--- src/rtl/mode_exit_requester.sv ---
// mode_exit_requester: long-press requester for the main-mode handshake, with ack timeout, retries and release lock-out.
module mode_exit_requester #(
  parameter logic [1:0]  OWN_MODE    = 2'b10,
  parameter logic [1:0]  TARGET_MODE = 2'b01,
  parameter int unsigned HOLD_CYCLES = 100_000_000,
  parameter int unsigned ACK_TIMEOUT = 1024,
  parameter int unsigned MAX_RETRY   = 3
) (
  input  logic       clk,
  input  logic       reset_n,
  input  logic [1:0] current_main_mode,
  input  logic       btn_trigger,
  input  logic       mode_ack,
  output logic       mode_req,
  output logic [1:0] mode_target,
  output logic       busy,
  output logic       error,
  output logic [3:0] hold_progress
);
  localparam int unsigned SEG_CYCLES = HOLD_CYCLES / 16;
  localparam int HW = $clog2(HOLD_CYCLES) + 1;
  localparam int SW = $clog2(SEG_CYCLES) + 1;
  localparam int TW = $clog2(ACK_TIMEOUT) + 1;
  localparam int RW = $clog2(MAX_RETRY) + 1;
  localparam logic [HW-1:0] HOLD_LAST = HW'(HOLD_CYCLES - 1);
  localparam logic [SW-1:0] SEG_LAST  = SW'(SEG_CYCLES - 1);
  localparam logic [TW-1:0] TMO_LAST  = TW'(ACK_TIMEOUT - 1);
  localparam logic [RW-1:0] RETRY_MAX = RW'(MAX_RETRY);
  typedef enum logic [2:0] {IDLE, HOLD, REQ, GAP, WAIT_RELEASE, FAIL} state_t;
  state_t state, state_d;
  logic [HW-1:0] hold_cnt, hold_cnt_d;
  logic [SW-1:0] seg_cnt, seg_cnt_d;
  logic [TW-1:0] tmo_cnt, tmo_cnt_d;
  logic [RW-1:0] retry, retry_d;
  logic [3:0] hold_progress_d;
  logic mode_req_d, busy_d, error_d;
  logic armed, acked, hold_stay, seg_wrap;
  assign armed = current_main_mode == OWN_MODE;
  // A missed ack shows up as the arbiter having already switched modes.
  assign acked = mode_ack || current_main_mode == TARGET_MODE;
  always_ff @(posedge clk or negedge reset_n)
    if (!reset_n) begin
      state         <= IDLE;
      hold_cnt      <= '0;
      seg_cnt       <= '0;
      tmo_cnt       <= '0;
      retry         <= '0;
      mode_req      <= 1'b0;
      mode_target   <= TARGET_MODE;
      busy          <= 1'b0;
      error         <= 1'b0;
      hold_progress <= 4'd0;
    end else begin
      state         <= state_d;
      hold_cnt      <= hold_cnt_d;
      seg_cnt       <= seg_cnt_d;
      tmo_cnt       <= tmo_cnt_d;
      retry         <= retry_d;
      mode_req      <= mode_req_d;
      mode_target   <= TARGET_MODE;
      busy          <= busy_d;
      error         <= error_d;
      hold_progress <= hold_progress_d;
    end
  always_comb begin
    state_d = state;
    case (state)
      IDLE:              state_d = armed && btn_trigger ? HOLD : IDLE;
      HOLD:              state_d = !btn_trigger || !armed ? IDLE : hold_cnt == HOLD_LAST ? REQ : HOLD;
      REQ:               state_d = acked ? WAIT_RELEASE : tmo_cnt != TMO_LAST ? REQ : retry < RETRY_MAX ? GAP : FAIL;
      GAP:               state_d = REQ;
      WAIT_RELEASE, FAIL: state_d = btn_trigger ? state : IDLE;
      default:           state_d = IDLE;
    endcase
  end
  // Outputs and counters are computed from the transition so every output leaves a flop.
  always_comb begin
    hold_stay       = state == HOLD && state_d == HOLD;
    seg_wrap        = seg_cnt == SEG_LAST;
    hold_cnt_d      = hold_stay ? hold_cnt + HW'(1) : '0;
    seg_cnt_d       = hold_stay && !seg_wrap ? seg_cnt + SW'(1) : '0;
    hold_progress_d = !hold_stay ? 4'd0 : seg_wrap && hold_progress != 4'hf ? hold_progress + 4'd1 : hold_progress;
    tmo_cnt_d       = state == REQ && state_d == REQ ? tmo_cnt + TW'(1) : '0;
    retry_d         = state == HOLD ? '0 : state == REQ && state_d == GAP ? retry + RW'(1) : retry;
    mode_req_d      = state_d == REQ;
    busy_d          = state_d != IDLE;
    error_d         = state_d == FAIL || (error && !(state == IDLE && state_d == HOLD));
  end
endmodule

--- config.mk ---
export PLATFORM = ihp-sg13g2
export DESIGN_NAME = mode_exit_requester
export DESIGN_NICKNAME = d
export VERILOG_FILES = /design/src/rtl/mode_exit_requester.sv
export SDC_FILE = /design/constraint.sdc
export NUM_CORES = 1
export LEC_CHECK = 0
export BUFFER_PORTS_ARGS = -buffer_cell sg13g2_buf_2
export CAP_MARGIN = 40
export CORE_MARGIN = 35
export CORE_UTILIZATION = 50
export CTS_BUF_LIST = sg13g2_buf_8
export CTS_CLUSTER_DIAMETER = 50
export CTS_CLUSTER_SIZE = 6
export DETAILED_ROUTE_END_ITERATION = 16
export PLACE_DENSITY = 0.7
export RECOVER_POWER = 25
export SLEW_MARGIN = 20
export SYNTH_ARGS = -nofsm -noshare
export SYNTH_HDL_FRONTEND = slang
export SYNTH_SLANG_ARGS = --single-unit
--- constraint.sdc ---
create_clock -name clk -period 1.9 [get_ports clk]
set_clock_uncertainty 0.05 [all_clocks]
set_input_delay 0.38 -clock clk [delete_from_list [all_inputs] [get_ports clk]]
set_output_delay 0.38 -clock clk [all_outputs]
set_load 0.02 [all_outputs]
==> summary.md, run 1 <==
| Metric | Value |
|---|---|
| Status | `complete, but fails checks` |
| Failing checks | `fanout limit` |
| Die H | `185.2 µm` |
| Post-route insts no fill | `between 400 and 500` |
| Vias in the first global route | `between 2000 and 3000` |
| CP arrival | `roughly 1.7 ns` |
| Starting Density | `0.5278` |
| Tmin final | `1.591 ns` |
| Post-layout util | `0.5790` |
| Final Hold Viols | `0` |
| Critical-path top delay cell | `dfrbpq_1` |
| Slew headroom | `0.8701` |
| Cell family with most CP delay | `simple AND/OR/NAND/NOR gates` |
| # IOs | `15` |
| WL/cell | `about 22 µm` |
| Antenna violations before repair | `0` |
| Clk buf depth | `2` |
| Drt first pass iters | `4` |
| Placed Cells | `~400` |
| Layout fillers | `between 600 and 700` |
| Ant diodes | `0` |
| Synth unique cells | `31` |
| Total Die Area | `between 30000 and 40000 µm²` |
| Global-route wire length before repair | `14.81 mm` |
| Register area share after synthesis | `0.5610` |
| Nets | `422` |
| CP peak stage delay | `0.21 ns` |
| Syn_area_per_cell | `approximately 18 µm²` |
| Top achievable clock speed | `~630 MHz` |
| Cell Area, Synth | `about 6600 µm²` |
| Antenna Violating Nets Remaining | `0` |
| Total nets after synthesis | `374` |
| Pin count of the biggest net entering global routing | `17` |
| Element type at the critical path start | `register` |
| Worst IR drop on VDD | `between 3 and 4 mV` |
| TNS Setup | `0 ns` |
| Multi-input logic area | `~2700 µm²` |
| Setup Buffers After CTS | `0` |
| Mapped Cells | `368` |
| Fraction of layout cells with a size suffix above 1 | `0.08134` |
| Crit-path max FO | `7` |
| Sink Count | `76` |
| PwrDens | `between 400 and 500 nW/µm²` |
| H-tree depth | `4` |
| Core area | `between 10000 and 15000 µm²` |
| Wire length on Metal4 | `between 100 and 150 µm` |
| Max-fanout violation count | `1` |
| CTS resizes | `0` |
| Inserted Clock Buffers | `17` |
| Leak | `~360 nW` |
| Slew Limit Fails | `0` |
| Area growth, synth to finish | `9.705%` |
| Die width | `around 190 µm` |
| FF+latch area | `approximately 3700 µm²` |
| Clock-pin slew on the worst setup and hold paths | `around 0.03 ns` |
| Final Wtd Congestion | `0.4827` |
| N_taps | `0` |
| Buf+Inv Stages, Crit Path | `3` |
| Critical Path Sink Type | `register` |
| CTS tree | `built` |
| Total GRT Usage | `0.03760` |
| Worst-path cell chain | `nand4_1 > or2_1 > nor4_1 > or2_1 > buf_1 > buf_1 > buf_1 > nor2_1` |
| Maxcap violations | `0` |
| # hold bufs at CTS | `0` |
| Final wirelength | `~9 mm` |
| Synth warn | `1` |
| Tightest Pin Transition | `~0.33 ns` |
| FP Rows | `29` |
| CTS Root Buffer Type | `buf_8` |
| Worst-Skew Late Latency | `~0.23 ns` |
| Metal3 wire len | `between 4 and 5 mm` |
| DRT Metal2 WL | `between 4 and 5 mm` |
| Setup Crit Path Kind | `reg2reg` |
| Via density | `6.201` |
| Via count | `2592` |
| CP dominant cell by count | `buf_1` |
| DP Wirelength | `approximately 6.7 mm` |
| Iter 0 DRT Violations | `90` |
| Hold Path Class | `reg2reg` |
| Drc violations | `0` |
| Port bufs | `12` |
| Final Cycle Share | `0.8372` |
| CP required | `between 1.5 and 2 ns` |
| Total gr overflow | `0` |
| RSZ-0062 raised after global routing | `no` |
| Setup violators final | `0` |
| FF+latch count, synth | `76` |
[final cells by class]
cell class | count | area share
timing repair buffer | 42 | 0.04510
clock buffer | 17 | 0.05507
clock inverter | 4 | 0.002990
tie | 2 | 0.001994
multi-input combinational | 265 | 0.3745
sequential | 76 | 0.5113
inverter | 12 | 0.008971
[power breakdown]
group          total, mW  switching [mW]  internal (mW)
logic             0.0478          0.0346         0.0132
registers           2.17        0.000858           2.17
clock network       1.07           0.412          0.656
[placed cells by master (no fill, tap or decap), types with 2 or more instances in the layout]
cell type  netlist  routed
nor2_1          74      74
nand4_1         17      17
a22oi_1          3       3
buf_1            9      29
xnor2_1         22      22
buf_2            3      13
and2_1           6       6
nor2b_1          6       6
nor4_2           2       2
nor4_1           7       7
and3_1           5       5
nand2_1         25      25
inv_1           12      16
nand2b_1         2       2
a21o_1           5       5
dfrbpq_1        76      76
or2_1            7       7
buf_8            0      17
xor2_1          38      38
nand3_1         22      22
a21oi_1          4       4
and4_1           7       7
o21ai_1          3       3
nor3_1           5       5
[registers in the layout (all words and copies together) (netlist names)]
| name | flops |
|---|---|
| mode_req | 1 |
| hold_cnt | 28 |
| retry | 3 |
| tmo_cnt | 11 |
| error | 1 |
| hold_progress | 4 |
| state | 3 |
| busy | 1 |
| seg_cnt | 24 |
[synth_stat cells]
| library cell | number | share of area |
|---|---|---|
| nand2b_1 | 2 | 0.0027 |
| tiehi | 1 | 0.0011 |
| and4_2 | 1 | 0.0025 |
| xor2_1 | 38 | 0.083 |
| nor3_1 | 5 | 0.0068 |
| dfrbpq_1 | 76 | 0.56 |
| nor4_2 | 2 | 0.0066 |
| buf_2 | 3 | 0.0041 |
| xnor2_1 | 22 | 0.048 |
| inv_1 | 12 | 0.0098 |
| nor2b_1 | 6 | 0.0082 |
| nand4_1 | 17 | 0.028 |
| and4_1 | 7 | 0.015 |
| a21oi_1 | 4 | 0.0055 |
| nor4_1 | 7 | 0.011 |
| mux2_1 | 1 | 0.0027 |
| buf_1 | 9 | 0.0098 |
| o21ai_1 | 3 | 0.0041 |
| and3_1 | 5 | 0.0096 |
| or3_1 | 1 | 0.0019 |
| nor2_1 | 74 | 0.081 |
| nor2_2 | 1 | 0.0016 |
| nand3_1 | 22 | 0.030 |
| or2_1 | 7 | 0.0096 |
| tielo | 1 | 0.0011 |
| a22oi_1 | 3 | 0.0049 |
| nand2_1 | 25 | 0.027 |
| a21o_1 | 5 | 0.0096 |
| and2_1 | 6 | 0.0082 |
| buf_4 | 1 | 0.0022 |
| a221oi_1 | 1 | 0.0022 |
[per-stage QoR]
stage                     setup WS (ns)  hold WS [ns]  area [µm²]  total power, mW
final                            0.3094        0.2215        7281            3.285
after global routing             0.1244        0.2350        7281            3.367
after CTS                        0.2885        0.2235        7283            3.309
after detailed placement         0.3023        0.2138        6860            2.237
after global placement           0.3199        0.2142        6860            2.237
after floorplan                  0.4396        0.2035        6637            2.205
[cell families (layout without fill, tap and decap cells)]
group / after synthesis / in the layout / synth area share
buf+inv: 25 / 75 / 0.02597
compound gates: 16 / 16 / 0.02623
simple gates: 188 / 188 / 0.2507
mux: 1 / 1 / 0.002734
flops: 76 / 76 / 0.5610
xor+xnor: 60 / 60 / 0.1312
other cells: 2 / 2 / 0.002187
[path summary, 6_finish.rpt]
check,from,end,slack (ns),cells after the start
worst min register to register,retry[2],retry[2],0.22,1
worst min-delay path,retry[2],retry[2],0.22,1
worst max-delay path,hold_cnt[5],hold_cnt[27],0.31,8
max in group asynchronous,reset_n,retry[1],0.91,3
worst max register to register,hold_cnt[5],hold_cnt[27],0.31,8
min in group asynchronous,reset_n,seg_cnt[19],0.55,2
[layer usage]
metal   vias to the layer above  track usage  part of all wire
Metal1                     1383            -                 -
Metal2                     1173      0.09053              0.52
Metal3                       36      0.06266              0.46
Metal4                        0            0             0.016
Metal5                        -            0                 0
No activity file was read; power rests on OpenSTA's default activity.
==> inputs of run 2 (changes only) <==
- clock period: 1.9 -> 1.47 ns (I/O delays scaled with it)
==> summary.md, run 2 (synthesis gave the netlist of run 1 again) <==
| Metric | Value |
|---|---|
| Layout fillers | `642 (-2.9%)` |
| Multi-input logic area | `2774 µm² (+1.7%)` |
| Largest register FFs | `28 (unchanged)` |
| Drt first pass iters | `4 (unchanged)` |
| # IOs | `15 (unchanged)` |
| Drc violations | `0 (unchanged)` |
| Setup violators final | `0 (unchanged)` |
| FF+latch area | `3725 µm² (about the same)` |
| Most common cell after layout, fill and taps aside | `dfrbpq_1` |
| Slew headroom | `0.8819 (+0.01175)` |
| Tightest Pin Transition | `0.2962 ns (-0.02947 ns)` |
| Crit-path max FO | `6 (-1)` |
| Tmin final | `1.429 ns (-0.1619 ns)` |
| Via count | `2647 (+2.1%)` |
| Core area | `12580 µm² (unchanged)` |
| Largest regs | `hold_cnt x28, seg_cnt x24, tmo_cnt x11` |
| GRT Metal2 Usage | `0.09504 (+0.004501)` |
| Global Route Metal3 Usage | `0.06215 (-0.0005086)` |
| Most used routing layer in global routing | `Metal2` |
| Top achievable clock speed | `699.9 MHz (+11%)` |
| Final Hold Viols | `0 (unchanged)` |
| Worst IR drop on VDD | `4.987 mV (+30%)` |
| Starting Density | `0.5278 (unchanged)` |
| Total Die Area | `34300 µm² (unchanged)` |
| Via density | `5.922 (-4.5%)` |
| Failing checks | `fanout limit` |
| CP dominant cell by count | `buf_1` |
| Leak | `349.2 nW (-3.8%)` |
| Total chip power | `4.244 mW (+29%)` |
| Metal4 Usage GRT | `0 (unchanged)` |
| Worst setup margin | `0.04131 ns (-0.2681 ns)` |
| Final wirelength | `9.534 mm (+5.2%)` |
| Clock-pin slew on the worst setup and hold paths | `0.03 ns (about the same)` |
| Setup Crit Path Kind | `reg2reg` |
| Iter 0 DRT Violations | `71 (-21%)` |
| TNS Setup | `0 ns (unchanged)` |
| Max-fanout violation count | `1 (unchanged)` |
| Global-route wire length before repair | `15.42 mm (+4.1%)` |
| DP Wirelength | `6.977 mm (+4.1%)` |
| Vias in the first global route | `2692 (+4.9%)` |
| Slew Limit Fails | `0 (unchanged)` |
| # hold bufs at CTS | `0 (unchanged)` |
| Final Wtd Congestion | `0.4826 (about the same)` |
| Final Cycle Share | `0.9719 (+0.1347)` |
| Placed Cells | `412 (+3.8%)` |
| FP Rows | `29 (unchanged)` |
| Total GRT Usage | `0.03845 (+0.0008546)` |
| Post-route insts no fill | `447 (+6.9%)` |
| Reg with most FFs | `hold_cnt` |
| Critical Path Sink Type | `register` |
| Antenna Violating Nets Remaining | `0 (unchanged)` |
| Port bufs | `12 (unchanged)` |
| Antenna violations before repair | `0 (unchanged)` |
| Critical-path top delay cell | `dfrbpq_1` |
| PwrDens | `557.6 nW/µm² (+24%)` |
| Pin count of the biggest net entering global routing | `17 (unchanged)` |
| Element type at the critical path start | `register` |
| H-tree depth | `4 (unchanged)` |
| Pre-CTS setup slack | `-0.05612 ns (-0.3584 ns)` |
| Die H | `185.2 µm (unchanged)` |
| Clk buf depth | `2 (unchanged)` |
| Nets | `451 (+6.9%)` |
| Maxcap violations | `0 (unchanged)` |
| Sink Count | `76 (unchanged)` |
| CTS Root Buffer Type | `buf_8` |
| Most frequent cells in the layout | `dfrbpq_1, nor2_1, buf_1` |
| RSZ-0062 raised after global routing | `yes` |
| CTS tree | `built` |
| Worst-path cell chain | `nor4_1 > nand4_1 > buf_2 > nor4_2 > buf_1 > o21ai_1 > buf_1 > a21o_1` |
| CP required | `1.53 ns (-0.43 ns)` |
| Worst-Skew Late Latency | `0.23 ns (about the same)` |
| CP peak stage delay | `0.19 ns (-0.02 ns)` |
| Total gr overflow | `0 (unchanged)` |
| Final hold slack | `0.2179 ns (-0.003509 ns)` |
| Area growth, synth to finish | `14.68%` |
| Hold Path Class | `reg2reg` |
| Inserted Clock Buffers | `17 (unchanged)` |
| Die width | `185.2 µm (unchanged)` |
| Fraction of layout cells with a size suffix above 1 | `0.1275 (+0.04618)` |
| CP arrival | `1.49 ns (-0.16 ns)` |
| N_taps | `0 (unchanged)` |
| Status | `complete, but fails checks` |
| WL/cell | `21.33 µm (-1.6%)` |
| Ant diodes | `0 (unchanged)` |
-- run 2: cell count changes in the layout (fill, tap and decap cells not counted), sizes merged --
cell / before / now
buf: 59 / 88
-- run 2: final timing paths --
kind                         startpoint      endpoint  slack [ns]  cells past startpoint
min                            retry[2]      retry[2]        0.22                      1
min in group asynchronous       reset_n  hold_cnt[21]        0.35                      1
max in group asynchronous       reset_n    seg_cnt[3]        0.42                      4
max                        hold_cnt[19]         error        0.04                      8
min reg2reg                    retry[2]      retry[2]        0.22                      1
max reg2reg                hold_cnt[19]         error        0.04                      8
-- run 2: final cells by class --
cell class,instances,area share
multi-input combinational,265,0.3645
sequential,76,0.4894
tie,2,0.001907
clock inverter,4,0.002861
timing repair buffer,71,0.08010
inverter,12,0.008582
clock buffer,17,0.05268
-- run 2: what timing repair did --
item / 4_1_cts / 5_1_grt
setup buffers: 1 / 13
resized for setup: 7 / 12
pin swaps: 2 / 13
setup endpoints to repair: 53 / 47
-- run 2: routing by layer --
layer	vias to the layer above	routed length [µm]	part of all wire
Metal3	28	4063	0.43
Metal4	0	118	0.012
Metal5	-	0	0
Metal1	1441	-	-
Metal2	1178	5351	0.56
-- run 2: critical path, delay by kind of cell, from the launching register on --
kind	cells	cell delay, ns
buf+inv	3	0.35
flops	1	0.19
simple gates	3	0.45
compound gates	2	0.28
-- run 2: report_power, final --
part / total (mW) / internal (mW) / switching (mW)
Sequential: 2.80 / 2.80 / 0.00132
Clock: 1.37 / 0.848 / 0.525
Combinational: 0.0673 / 0.0206 / 0.0467
-- run 2: stage by stage --
step           cell area, µm²  utilization
2_1_floorplan            6637            -
3_3_place_gp             6991       0.5559
3_5_place_dp             6998       0.5565
4_1_cts                  7461       0.5933
5_1_grt                  7611       0.6053
6_report                 7611       0.6053
